[src/rtl/mmio_port_responder.sv]
// Memory-mapped I/O responder for the MEM-stage data bus.
// It owns the PortOut register, a two-flop synchronized PortIn, and a small
// FIFO that records every change seen on the synchronized input.
//
// Register window (word offset = Address[3:2]):
//   0x0 OUT    r/w   output port
//   0x4 IN     r     synchronized PortIn, zero-extended
//   0x8 STATUS r/w1c bit0 not empty, bit1 full, bit2 overflow (sticky, W1C),
//                    bits[7:4] count
//   0xC POP    r     oldest event, popped at the edge that ends the load
module mmio_port_responder #(
    parameter logic [31:0] IO_BASE    = 32'hFFFF_0000,
    parameter int          FIFO_DEPTH = 4,
    parameter int          IN_WIDTH   = 8
) (
    input  logic                clk,
    input  logic                reset,
    input  logic [31:0]         Address,
    input  logic [31:0]         WriteData,
    input  logic                MemWrite,
    input  logic                MemRead,
    input  logic [IN_WIDTH-1:0] PortIn,
    output logic [31:0]         ReadData,
    output logic                IOHit,
    output logic [31:0]         PortOut,
    output logic                EventPending
);

    localparam int PTR_W = $clog2(FIFO_DEPTH);
    localparam int CNT_W = PTR_W + 1;

    localparam logic [1:0] OFF_OUT    = 2'd0;
    localparam logic [1:0] OFF_IN     = 2'd1;
    localparam logic [1:0] OFF_STATUS = 2'd2;
    localparam logic [1:0] OFF_POP    = 2'd3;

    logic [1:0]          regOffset;
    logic                rdAccess;
    logic                wrAccess;

    logic [IN_WIDTH-1:0] syncStage1;
    logic [IN_WIDTH-1:0] syncStage2;
    logic [IN_WIDTH-1:0] prevIn;

    logic [IN_WIDTH-1:0] fifoMem [FIFO_DEPTH];
    logic [PTR_W-1:0]    wrPtr;
    logic [PTR_W-1:0]    rdPtr;
    logic [CNT_W-1:0]    count;
    logic                overflow;

    logic                fifoFull;
    logic                fifoEmpty;
    logic                pushReq;
    logic                pushDo;
    logic                popDo;
    logic                ovfSet;
    logic                ovfClr;
    logic [31:0]         statusWord;

    assign IOHit     = (Address[31:4] == IO_BASE[31:4]);
    assign regOffset = Address[3:2];
    assign rdAccess  = MemRead & IOHit;
    assign wrAccess  = MemWrite & IOHit;

    assign fifoFull  = (count == CNT_W'(FIFO_DEPTH));
    assign fifoEmpty = (count == '0);

    // A pop on an empty FIFO is a no-op; a push while full only lands if a
    // pop frees a slot in the same edge, otherwise it is dropped and flagged.
    assign pushReq = (syncStage2 != prevIn);
    assign popDo   = rdAccess & (regOffset == OFF_POP) & ~fifoEmpty;
    assign pushDo  = pushReq & (~fifoFull | popDo);
    assign ovfSet  = pushReq & fifoFull & ~popDo;
    assign ovfClr  = wrAccess & (regOffset == OFF_STATUS) & WriteData[2];

    assign EventPending = ~fifoEmpty;

    // Output port register, written by stores to offset 0.
    always_ff @(posedge clk or negedge reset) begin
        if (!reset) begin
            PortOut <= '0;
        end else if (wrAccess && (regOffset == OFF_OUT)) begin
            PortOut <= WriteData;
        end
    end

    // Two-flop synchronizer plus the previous-value register for change detect.
    always_ff @(posedge clk or negedge reset) begin
        if (!reset) begin
            syncStage1 <= '0;
            syncStage2 <= '0;
            prevIn     <= '0;
        end else begin
            syncStage1 <= PortIn;
            syncStage2 <= syncStage1;
            prevIn     <= syncStage2;
        end
    end

    // FIFO storage; contents are only observable while count is non-zero,
    // so the array itself needs no reset.
    always_ff @(posedge clk) begin
        if (pushDo) begin
            fifoMem[wrPtr] <= syncStage2;
        end
    end

    // FIFO pointers, occupancy and sticky overflow (set beats clear).
    always_ff @(posedge clk or negedge reset) begin
        if (!reset) begin
            wrPtr    <= '0;
            rdPtr    <= '0;
            count    <= '0;
            overflow <= 1'b0;
        end else begin
            if (pushDo) begin
                wrPtr <= wrPtr + PTR_W'(1);
            end
            if (popDo) begin
                rdPtr <= rdPtr + PTR_W'(1);
            end
            case ({pushDo, popDo})
                2'b10:   count <= count + CNT_W'(1);
                2'b01:   count <= count - CNT_W'(1);
                default: count <= count;
            endcase
            if (ovfSet) begin
                overflow <= 1'b1;
            end else if (ovfClr) begin
                overflow <= 1'b0;
            end
        end
    end

    // STATUS word assembled from registered FIFO state.
    always_comb begin
        statusWord              = '0;
        statusWord[0]           = ~fifoEmpty;
        statusWord[1]           = fifoFull;
        statusWord[2]           = overflow;
        statusWord[4 +: CNT_W]  = count;
    end

    // Combinational load data; zero unless this block is the load target.
    always_comb begin
        ReadData = '0;
        if (rdAccess) begin
            case (regOffset)
                OFF_OUT:    ReadData = PortOut;
                OFF_IN:     ReadData = 32'(syncStage2);
                OFF_STATUS: ReadData = statusWord;
                OFF_POP:    ReadData = fifoEmpty ? 32'd0 : 32'(fifoMem[rdPtr]);
                default:    ReadData = '0;
            endcase
        end
    end

endmodule

[config.mk]
export PLATFORM = ihp-sg13g2
export DESIGN_NAME = mmio_port_responder
export DESIGN_NICKNAME = d
export VERILOG_FILES = /design/src/rtl/mmio_port_responder.sv
export SDC_FILE = /design/constraint.sdc
export NUM_CORES = 1
export LEC_CHECK = 0
export ABC_AREA = 0
export ABC_CLOCK_PERIOD_IN_PS = 2440
export BUFFER_PORTS_ARGS = -buffer_cell sg13g2_buf_1
export CORE_MARGIN = 25
export CORE_UTILIZATION = 52
export CTS_BUF_LIST = sg13g2_buf_4
export CTS_CLUSTER_DIAMETER = 100
export DETAILED_ROUTE_END_ITERATION = 10
export PLACE_DENSITY = 0.89
export SYNTH_ARGS = -nofsm -noshare
export SYNTH_HDL_FRONTEND = slang
export SYNTH_SLANG_ARGS = --single-unit
[constraint.sdc]
create_clock -name clk -period 2.44 [get_ports clk]
set_input_delay 0.366 -clock clk [delete_from_list [all_inputs] [get_ports clk]]
set_output_delay 0.366 -clock clk [all_outputs]
set_load 0.02 [all_outputs]
Yosys cells after proc, flatten, opt, wreduce, memory -nomap -nowiden
Memories as Yosys holds them, arrays and structs flattened.
Cells that the tools add are included.
{"block": "word_totals", "register_bits": 64, "ramBits": 32, "output_inout_bits": 66, "memories": 1}
{"memory": "fifoMem", "words": 4, "width": 8, "rd": 1, "rd_ports_with_merged_regs": 0, "write_ports": 1, "line": "45", "text": "logic [IN_WIDTH-1:0] fifoMem [FIFO_DEPTH];"}
{"block": "op_classes", "n_addsub": 4, "eq_ne": 8, "n_mux": 8, "n_bitwise": 13, "n_reduce_logical": 5}
{"cell": "32-bit case mux with 4 select lines", "count": 1}
{"cell": "32-bit two-way mux", "count": 1}
{"cell": "28-bit equality test (second input constant)", "count": 1}
{"cell": "1-bit bitwise AND", "count": 9}
{"cell": "8-bit two-way mux", "count": 1}
{"cell": "8-bit != test", "count": 1}
{"cell": "2-bit equality test (second input constant)", "count": 3}
{"cell": "3-bit case mux with 2 select lines", "count": 1}
{"cell": "2-bit by 1-bit adder with 2-bit output (second input constant)", "count": 2}
{"cell": "2-bit by 1-bit equality test with 1-bit output (second input constant)", "count": 2}
{"cell": "1-bit two-way mux", "count": 4}
{"cell": "2-bit nonzero test", "count": 2}
{"cell": "3-bit by 1-bit adder with 3-bit output (second input constant)", "count": 1}
{"cell": "3-bit equality test (second input constant)", "count": 1}
{"cell": "3-bit logical NOT", "count": 1}
{"cell": "1-bit NOT", "count": 3}
{"cell": "3-bit by 1-bit subtractor with 3-bit output (second input constant)", "count": 1}
{"cell": "2-bit logical NOT", "count": 1}
{"cell": "1-bit logical AND", "count": 1}
{"cell": "1-bit bitwise OR", "count": 1}

Logic depth before layout (Yosys ltp)
Gate-level depths: netlist of the first run.
{"block": "logic_depth", "ltp_word": 8, "mapped_depth": 8, "ltp_nobuf": 6}

Worst setup path after synthesis of the first run
OpenSTA, ideal clock, no wires.
{"block": "synth_timing", "kind": "input to register", "from": "input Address[8]", "to": "register PortOut[2]", "setup_ns": 0.119, "arrival_time_ns": 1.715, "slack_ns": 0.606, "cell_stages": 7, "n_path_buf": 2, "cell_sequence": "nor4_2 nand4_1 nor4_1 nand3_1 buf_1 buf_1 mux2_1"}
{"block": "synth_via", "elab_chain_len": 3}
{"element": "start, declared", "line": "18", "text": "input logic [31:0] Address,"}
{"element": "28-bit equality test", "line": "60", "text": "assign IOHit = (Address[31:4] == IO_BASE[31:4]);"}
{"element": "net IOHit", "line": "24", "text": "output logic IOHit,"}
{"element": "1-bit bitwise AND", "line": "63", "text": "assign wrAccess = MemWrite & IOHit;"}
{"element": "1-bit logical AND", "line": "82", "text": "end else if (wrAccess && (regOffset == OFF_OUT)) begin"}
{"element": "end signal, assigned", "line": "83", "text": "PortOut <= WriteData;"}
{"element": "end, declared", "line": "25", "text": "output logic [31:0] PortOut,"}
The timed path passes the listed nets, and every way through them passes these cells.
A chain may end at the register's enable or synchronous reset.

Worst setup path in the final report of the first run
{"block": "layout_timing", "from": "input Address[8]", "to": "output ReadData[28]"}
{"block": "layout_via", "elab_chain_len": 3}
{"element": "28-bit equality test", "line": "60"}
{"element": "1-bit bitwise AND", "line": "62", "text": "assign rdAccess = MemRead & IOHit;"}
{"element": "32-bit two-way mux", "line": "147", "text": "if (rdAccess) begin"}
{"element": "end, declared", "line": "23", "text": "output logic [31:0] ReadData,"}
No other way between the ends.

==> results of run 1 <==
worst max-delay path: stages:
cell	delay, ns
buf_1	0.06
nor4_2	0.13
nand4_1	0.22
nor4_2	0.30
and2_1	0.23
buf_1	0.18
and2_1	0.13
buf_1	0.13
worst paths after layout:
check / start / to / slack, ns / cells past startpoint
hold reg to reg: syncStage1[4]$_DFF_PN0_ / syncStage2[4]$_DFF_PN0_ / 0.20 / 0
hold / removal: PortIn[0] / syncStage1[0]$_DFF_PN0_ / 0.15 / 1
setup / recovery: Address[8] / ReadData[28] / 0.33 / 8
min in group asynchronous: reset / syncStage1[2]$_DFF_PN0_ / 0.37 / 1
max in group asynchronous: reset / prevIn[7]$_DFF_PN0_ / 1.55 / 3
setup reg to reg: count[0]$_DFFE_PN0P_ / fifoMem[1][4]$_DFFE_PP_ / 0.68 / 7
per-layer routing:
metal	wire, um	vias to the layer above
Metal2	9476	1448
Metal5	0	-
Metal1	-	1600
Metal3	6586	65
Metal4	577	0
cell usage after synthesis (all sizes together):
| master | n | area [um2] |
|---|---|---|
| a21oi | 9 | 87.09 |
| and3 | 2 | 25.40 |
| dfrbpq | 96 | 4703 |
| inv | 7 | 38.10 |
| nor3 | 2 | 25.40 |
| nand2b | 6 | 54.43 |
| nor4 | 7 | 119.8 |
| or3 | 1 | 14.52 |
| nand3 | 5 | 45.36 |
| nand4 | 6 | 65.32 |
| a221oi | 6 | 87.09 |
| xnor2 | 3 | 43.55 |
| o21ai | 5 | 45.36 |
| mux4 | 8 | 304.8 |
| or4 | 1 | 14.52 |
| nand2 | 11 | 79.83 |
| nor2 | 14 | 101.6 |
| mux2 | 66 | 1198 |
| nor2b | 7 | 63.50 |
| xor2 | 11 | 159.7 |
| buf | 15 | 108.9 |
| and2 | 27 | 244.9 |
| tiehi | 1 | 7.258 |
| or2 | 2 | 18.14 |
| a22oi | 3 | 32.55 |
power by group:
group,internal (W),total [W],switching [W]
clock network,0.000254,0.000572,0.000318
logic,0.000412,0.000682,0.000270
registers,0.00256,0.00270,0.000137
through the flow:
stage | hold WS (ns) | instance area, um2 | utilization [%]
final | 0.1482 | 9292 | 65.55
after global routing | 0.09946 | 9292 | 65.55
after CTS | 0.1323 | 9292 | 65.55
after detailed placement | 0.1856 | 9045 | 63.81
after global placement | 0.1846 | 9045 | 63.81
after floorplan | 0.1836 | 7913 | -
area by class of cell:
class	instances	share of cell area, %
clock buffer	17	2.656
inverter	7	0.4101
tie	32	2.500
sequential	96	50.62
multi-input combinational	202	30.46
timing repair buffer	171	13.36
cell families (layout without fill, tap and decap cells):
family / Yosys count / after routing / synth area share [%]
AOI/OAI and AO/OA: 23 / 23 / 3.279
xor gates and xnor gates: 14 / 14 / 2.643
buffers and inverters: 22 / 195 / 1.912
DFF: 96 / 96 / 61.18
muxes: 74 / 74 / 19.54
other: 1 / 32 / 0.09441
and+or+nand+nor: 91 / 91 / 11.35
flip-flops by register name, indices dropped and copies added, names as in the netlist:
name and cells:
PortOut 32, fifoMem 32, prevIn 8, syncStage1 8, syncStage2 8, count 3, rdPtr 2, wrPtr 2
overflow 1
==> results.py, run 1 <==
metrics = {
    "critical_path": {
        "cp-start-kind": "input port",
        "setup.worst_path.end_class": "output port",
        "required_ns": 2.07,
        "critPathMaxFanout": 8,
        "worstSetupPathType": "input port to output port",
        "crit_arrival_ns": 1.75,
    },
    "die": {
        "rows": 31,
        "ios": 142,
        "die_w_um": 171.6,
        "tap-cell-count": 0,
        "start_util_pct": 54.24,
        "die_area_um2": 29440,
        "die_h_um": 171.6,
        "core_area_um2": 14170,
    },
    "yosys": {
        "netlist_instances": 321,
        "yosysUniqueCellTypes": 28,
        "synth-seq-cells": 96,
        "ys.warnings.count": 1,
        "syn_area_um2": 7688,
        "ys_seq_area_share_pct": 61.18,
        "synth.avg_cell_area_um2": 23.95,
    },
    "power_and_ir_drop": {
        "pwr_density_cell_nw_per_um2": 425.4,
        "ir_worst_vdd_mv": 5.842,
        "p_leak_nw": 360.2,
        "finalPower_w": 0.003953,
    },
    "drt": {
        "vias_per_cell": 5.930,
        "firstDrtPassIters": 4,
        "drc": 0,
        "wire_per_inst_um": 31.70,
        "wl_um": 16640,
        "ant_nets": 0,
        "drt_iter0_drc": 166,
        "vias": 3113,
    },
    "global_routing": {
        "grtUsagemetal2_pct": 21.90,
        "overflow": 0,
        "grt_pass1_vias": 3246,
        "grtUsagemetal3_pct": 10.68,
        "grt_usage_pct": 7.851,
        "grt_max_degree": 17,
        "use_metal4_pct": 0.1238,
        "antenna_found_initial": 0,
        "grt_busiest_layer": "Metal2",
        "grt_pass1_wl_um": 24780,
    },
    "cells_and_area": {
        "layout.nets": 603,
        "num_antenna_cells": 0,
        "multi_input_area_um2": 2830,
        "layout_common_cells": "buf_1 (171), dfrbpq_1 (96), mux2_1 (66)",
        "seqCellArea_um2": 4703,
        "fillCellCount": 646,
        "drive_above_1_share_pct": 4.571,
        "fin_cells": 525,
        "final_common_cell": "buf_1",
        "area_growth_pct": 20.86,
    },
    "clock_network": {
        "post-cts-setup-buffers": 0,
        "cts_tree": "built",
        "htree_num_levels": 4,
        "cts.sinks": 96,
        "insertion_delay_ns": 0.29,
        "ctsLongestPathBuffers": 2,
        "clock_tree.root_cell": "buf_4",
        "cts_hold_buf": 0,
        "cts-resized-gates": 0,
        "path_clk_slew_ns": 0.05,
        "cts_buffers": 17,
    },
    "sta": {
        "max_freq_ghz": 0.4731,
        "setup_violations": 0,
        "worst_slew_pin_slew_ns": 0.3003,
        "post-route-period-util_pct": 86.62,
        "setup_tns_ns": 0,
        "fanout_violations": 1,
        "hold_viol_final": 0,
        "layout_min_cycle_time_ns": 2.113,
        "maxSlewHeadroom_pct": 88.02,
        "clock_skew_ns": 0.006434,
        "final_max_slew_viol_count": 0,
        "setup_slack_ns": 0.3265,
        "rsz0062_at_grt": "no",
    },
    "job": {
        "drv_cap": 0,
    },
    "placed_design": {
        "dp.cells": 508,
        "gp_congestion": 0.6156,
        "pre_cts_ws_ns": 0.3357,
        "dp_hpwl_um": 13810,
        "port_buffers": 139,
    },
    "worst_hold_path": {
        "hold_path_class": "input port to flip-flop",
    },
    "status": {
        "violations": "max-fanout violations",
        "outcome": "complete, but fails checks",
    },
}
Power figures use the tool's default switching activity.
==> run 2: changes to the inputs <==
--- a/config.mk
+++ b/config.mk
@@ -7,7 +7,7 @@
 export LEC_CHECK = 0
 export ABC_AREA = 0
 export ABC_CLOCK_PERIOD_IN_PS = 2440
-export BUFFER_PORTS_ARGS = -buffer_cell sg13g2_buf_1
+export BUFFER_PORTS_ARGS = -buffer_cell sg13g2_buf_4
 export CORE_MARGIN = 25
 export CORE_UTILIZATION = 52
 export CTS_BUF_LIST = sg13g2_buf_4
==> run 2 against run 1 <==
Against the previous run: the run still ends with max-fanout violations unresolved; global-route usage up 0.39 points; cell area up 11%; register-to-register slack hardly changed; worst hold slack gained 0.014 ns; worst setup slack improved by 0.036 ns; via count fell by 1.3%; count of clock-buffer cells in the layout is the same; sequential share of layout area decreased by 4.9 points; highest routed layer unchanged; non-clock buffer count down 4; maximum frequency up 1.8%.
==> results.py, run 2 (synthesis gave the netlist of run 1 again) <==
metrics = {
    "critical_path": {
        "setup.worst_path.end_class": "output port",
        "cp_slowest_cell": "nor4_2",
        "r2r_slack_ns": 0.68,
        "critPathBufInv": 3,
        "cp-start-kind": "input port",
        "cp_top_family": "simple AND/OR/NAND/NOR gates",
        "max_stage_delay_ns": 0.29,
        "required_ns": 2.07,
        "critPathMaxFanout": 8,
        "crit_arrival_ns": 1.71,
        "worstSetupPathType": "input port to output port",
        "path_cells": "buf_4, nor4_2, nand4_1, nor4_2, and2_1, buf_1, and2_1, buf_4",
    },
    "power_and_ir_drop": {
        "p_leak_nw": 327.4,
        "p_int_w": 0.003270,
        "pwr_density_cell_nw_per_um2": 389.7,
        "combPwrFrac_pct": 18.4,
        "ir_worst_vdd_mv": 5.979,
        "sw_frac_of_total_pct": 18.46,
        "p_clk_share_pct": 14.2,
        "p_switching_w": 0.0007405,
        "p_seq_share_pct": 67.4,
    },
    "clock_network": {
        "clock_tree.root_cell": "buf_4",
        "post-cts-setup-buffers": 0,
        "insertion_delay_ns": 0.29,
        "cts.sinks": 96,
        "cts_tree": "built",
        "cts_hold_buf": 0,
        "cts_buffers": 17,
        "cts-resized-gates": 0,
        "path_clk_slew_ns": 0.05,
        "ctsLongestPathBuffers": 2,
        "htree_num_levels": 4,
    },
    "die": {
        "ios": 142,
        "core_area_um2": 14170,
        "die_w_um": 171.6,
        "start_util_pct": 54.24,
        "tap-cell-count": 0,
        "rows": 31,
        "die_h_um": 171.6,
        "die_area_um2": 29440,
    },
    "cells_and_area": {
        "final_common_cell": "buf_4",
        "fillCellCount": 595,
        "num_antenna_cells": 0,
        "layout_common_cells": "buf_4 (158), dfrbpq_1 (96), mux2_1 (66)",
        "area_growth_pct": 33.89,
        "drive_above_1_share_pct": 32.44,
        "layout.nets": 599,
        "largestRegisters": "PortOut x32, fifoMem x32",
    },
    "sta": {
        "setup_violations": 0,
        "worst_slew_pin_slew_ns": 0.3509,
        "setup_tns_ns": 0,
        "fanout_violations": 1,
        "setup_slack_ns": 0.3629,
        "layout_min_cycle_time_ns": 2.077,
        "rsz0062_at_grt": "no",
        "maxSlewHeadroom_pct": 86.01,
        "final_max_slew_viol_count": 0,
        "clock_skew_ns": 0.005859,
        "post-route-period-util_pct": 85.13,
        "max_freq_ghz": 0.4814,
        "holdWs_ns": 0.1626,
        "hold_viol_final": 0,
    },
    "drt": {
        "ant_nets": 0,
        "vias": 3072,
        "wire_per_inst_um": 33.71,
        "firstDrtPassIters": 4,
        "drc": 0,
        "wl_um": 17560,
        "vias_per_cell": 5.896,
        "drt_iter0_drc": 216,
    },
    "placed_design": {
        "pre_cts_ws_ns": 0.3486,
        "gp_congestion": 0.6291,
        "dp_hpwl_um": 14480,
        "port_buffers": 139,
    },
    "global_routing": {
        "grt_max_degree": 17,
        "antenna_found_initial": 0,
        "grt_pass1_vias": 3347,
        "grt_pass1_wl_um": 26160,
        "overflow": 0,
        "grt_usage_pct": 8.245,
    },
    "status": {
        "outcome": "complete, but fails checks",
        "violations": "max-fanout violations",
    },
    "worst_hold_path": {
        "hold_path_class": "input port to flip-flop",
    },
    "job": {
        "drv_cap": 0,
    },
}
==> run 2: stage by stage <==
step / utilization (%) / total power [W] / std cells / area (um2)
6_report: 72.62 / 0.004011 / 521 / 10290
5_1_grt: 72.62 / 0.004156 / 521 / 10290
4_1_cts: 72.62 / 0.004024 / 521 / 10290
3_5_place_dp: 70.88 / 0.003454 / 504 / 10050
3_3_place_gp: 70.88 / 0.003406 / 504 / 10050
2_1_floorplan: - / 0.003199 / 352 / 7913
==> run 2: path summary, 6_finish.rpt <==
path,start,end,depth (start not counted)
setup reg to reg,count[0]$_DFFE_PN0P_,fifoMem[1][7]$_DFFE_PP_,7
min in group asynchronous,reset,prevIn[0]$_DFF_PN0_,1
max in group asynchronous,reset,PortOut[16]$_DFFE_PN0P_,3
setup / recovery,Address[8],ReadData[13],8
hold reg to reg,syncStage1[3]$_DFF_PN0_,syncStage2[3]$_DFF_PN0_,0
hold / removal,PortIn[5],syncStage1[5]$_DFF_PN0_,1
==> run 2: worst reg2reg max path: stages, from the launching register on <==
cell and delay [ns]:
dfrbpq_1 0.26, nor2_1 0.10, nand2b_1 0.15, and3_1 0.27
a21oi_2 0.18, nor3_2 0.27, buf_2 0.21, mux2_1 0.19
==> run 2: routing by layer <==
| metal | up-vias | routed length [um] | global-route usage, % |
|---|---|---|---|
| Metal1 | 1585 | - | - |
| Metal2 | 1427 | 10170 | 22.28 |
| Metal3 | 60 | 6993 | 11.68 |
| Metal4 | 0 | 403 | 0.2321 |
| Metal5 | - | 0 | 0 |
==> run 2: layout make-up <==
type / count / area (um2) / share of cell area, %
inverters: 7 / 38.10 / 0.3702
multi-input cells: 202 / 2830 / 27.50
flip-flops and latches: 96 / 4703 / 45.69
tie cells: 32 / 232.2 / 2.256
repair buffers: 167 / 2243 / 21.79
clock buffers: 17 / 246.8 / 2.397
==> run 2: power groups by stage <==
stage	registers [W]	clock network, W	logic (W)
2_1_floorplan	0.00268	0	0.000521
3_3_place_gp	0.00271	0	0.000695
3_5_place_dp	0.00273	0	0.000722
4_1_cts	0.00270	0.000584	0.000736
5_1_grt	0.00273	0.000638	0.000790
6_report	0.00270	0.000571	0.000736
==> run 3: changes to the inputs <==
--- a/config.mk
+++ b/config.mk
@@ -13,6 +13,7 @@
 export CTS_BUF_LIST = sg13g2_buf_4
 export CTS_CLUSTER_DIAMETER = 100
 export DETAILED_ROUTE_END_ITERATION = 10
+export MAX_ROUTING_LAYER = Metal4
 export PLACE_DENSITY = 0.89
 export SYNTH_ARGS = -nofsm -noshare
 export SYNTH_HDL_FRONTEND = slang
==> run 3 against run 2 <==
Against the previous run: the run still ends with max-fanout violations unresolved; sequential power barely moved; clock skew fell by 0.0013 ns; wire length rose by 0.12%; core utilization did not move; register-to-register slack barely moved; sequential share of layout area did not move; die area did not move; critical path depth did not move; first-iteration DRC count rose by 6.9%.
==> results.py, run 3 (synthesis gave the netlist of run 1 again) <==
metrics = {
    "status": {
        "outcome": "complete, but fails checks",
        "violations": "max-fanout violations",
    },
    "drt": {
        "wire_per_inst_um": 33.75,
        "vias": 3093,
        "ant_nets": 0,
        "wl_um": 17580,
        "firstDrtPassIters": 4,
        "drc": 0,
        "drt_iter0_drc": 231,
        "vias_per_cell": 5.937,
    },
    "cells_and_area": {
        "fin_cells": 521,
        "final_cell_area_um2": 10290,
        "largestRegisters": "PortOut x32, fifoMem x32",
        "fillCellCount": 595,
        "layout.nets": 599,
        "area_growth_pct": 33.89,
        "layout_common_cells": "buf_4 (158), dfrbpq_1 (96), mux2_1 (66)",
        "final_common_cell": "buf_4",
        "num_antenna_cells": 0,
        "drive_above_1_share_pct": 32.44,
    },
    "sta": {
        "setup_violations": 0,
        "worst_slew_pin_slew_ns": 0.3541,
        "layout_min_cycle_time_ns": 2.073,
        "max_freq_ghz": 0.4824,
        "clock_skew_ns": 0.004578,
        "setup_slack_ns": 0.3671,
        "setup_tns_ns": 0,
        "fanout_violations": 1,
        "maxSlewHeadroom_pct": 85.88,
        "rsz0062_at_grt": "no",
        "hold_viol_final": 0,
        "final_max_slew_viol_count": 0,
        "post-route-period-util_pct": 84.96,
    },
    "global_routing": {
        "grt_max_degree": 17,
        "antenna_found_initial": 0,
        "grt_pass1_vias": 3366,
        "overflow": 0,
        "grt_pass1_wl_um": 26270,
        "grt_usage_pct": 11.43,
    },
    "power_and_ir_drop": {
        "pwr_density_cell_nw_per_um2": 389.5,
        "finalPower_w": 0.004009,
        "p_leak_nw": 327.4,
        "ir_worst_vdd_mv": 6.000,
    },
    "clock_network": {
        "cts.sinks": 96,
        "htree_num_levels": 4,
        "post-cts-setup-buffers": 0,
        "path_clk_slew_ns": 0.05,
        "cts_hold_buf": 0,
        "clock_tree.root_cell": "buf_4",
        "cts_buffers": 17,
        "cts-resized-gates": 0,
        "insertion_delay_ns": 0.28,
        "ctsLongestPathBuffers": 2,
        "cts_tree": "built",
    },
    "job": {
        "drv_cap": 0,
    },
    "die": {
        "die_h_um": 171.6,
        "rows": 31,
        "die_w_um": 171.6,
        "core_area_um2": 14170,
        "ios": 142,
        "die_area_um2": 29440,
        "start_util_pct": 54.24,
        "tap-cell-count": 0,
    },
    "placed_design": {
        "gp_congestion": 0.7716,
        "dpl_cell_area_um2": 10050,
        "dp.cells": 504,
        "port_buffers": 139,
        "pre_cts_ws_ns": 0.3486,
        "dp_hpwl_um": 14480,
    },
    "critical_path": {
        "reg2regPathDepth": 7,
        "reg2reg_to": "fifoMem[1][7]$_DFFE_PP_",
        "path_cells": "buf_4, nor4_2, nand4_1, nor4_2, and2_1, buf_1, and2_1, buf_4",
        "r2r_slack_ns": 0.67,
        "critPathMaxFanout": 8,
        "cp_slowest_cell": "nor4_2",
        "setup.worst_path.end_class": "output port",
        "cp-start-kind": "input port",
        "max_stage_delay_ns": 0.29,
        "worstSetupPathType": "input port to output port",
        "required_ns": 2.07,
        "regToRegStartpoint": "count[0]$_DFFE_PN0P_",
        "crit_arrival_ns": 1.71,
    },
    "worst_hold_path": {
        "hold_path_class": "input port to flip-flop",
        "hold_start": "PortIn[5]",
        "holdPathEnd": "syncStage1[5]$_DFF_PN0_",
        "holdPathStages": 1,
    },
}
==> run 3: cell counts in the layout (fill, tap and decap cells not counted) <==
Identical to the previous run, type by type.
==> run 3: worst max-delay path, delay by kind of cell <==
kind,cells,cell delay (ns)
buffers and inverters,3,0.34
AND/OR/NAND/NOR,5,1.00
==> run 3: through the flow <==
stage | hold WS [ns] | utilization, %
floorplan | 0.1836 | -
global placement | 0.1840 | 70.88
detailed placement | 0.1850 | 70.88
CTS | 0.1453 | 72.62
global route | 0.1182 | 72.62
finish | 0.1667 | 72.62
==> run 3: worst max path at each step <==
stage                           from                     end  slack, ns  depth (start not counted)
after global routing      Address[8]            ReadData[13]       0.20                          8
after detailed placement  Address[8]            ReadData[13]       0.35                          8
final                     Address[8]            ReadData[13]       0.37                          8
after CTS                 Address[8]            ReadData[13]       0.34                          8
after floorplan           Address[8]  PortOut[2]$_DFFE_PN0P_       0.61                          7
after global placement    Address[8]            ReadData[16]       0.41                          8
==> run 3: final cells by class <==
| class | count | area [um2] | area share (%) |
|---|---|---|---|
| Sequential cell | 96 | 4703 | 45.69 |
| Multi-Input combinational cell | 202 | 2830 | 27.50 |
| Timing Repair Buffer | 167 | 2243 | 21.79 |
| Clock buffer | 17 | 246.8 | 2.397 |
| Tie cell | 32 | 232.2 | 2.256 |
| Inverter | 7 | 38.10 | 0.3702 |
==> run 3: routing by layer <==
layer	GRT usage [%]	wire length (um)	up-vias
Metal4	0.2321	515	0
Metal2	22.32	10060	1440
Metal1	-	-	1584
Metal5	-	0	-
Metal3	11.67	7003	69
==> run 3: report_power, final <==
group | total (W) | internal [W] | switching [W]
Combinational | 0.000738 | 0.000454 | 0.000284
Clock | 0.000568 | 0.000254 | 0.000313
Sequential | 0.00270 | 0.00256 | 0.000141
Total | 0.00401 | 0.00327 | 0.000738
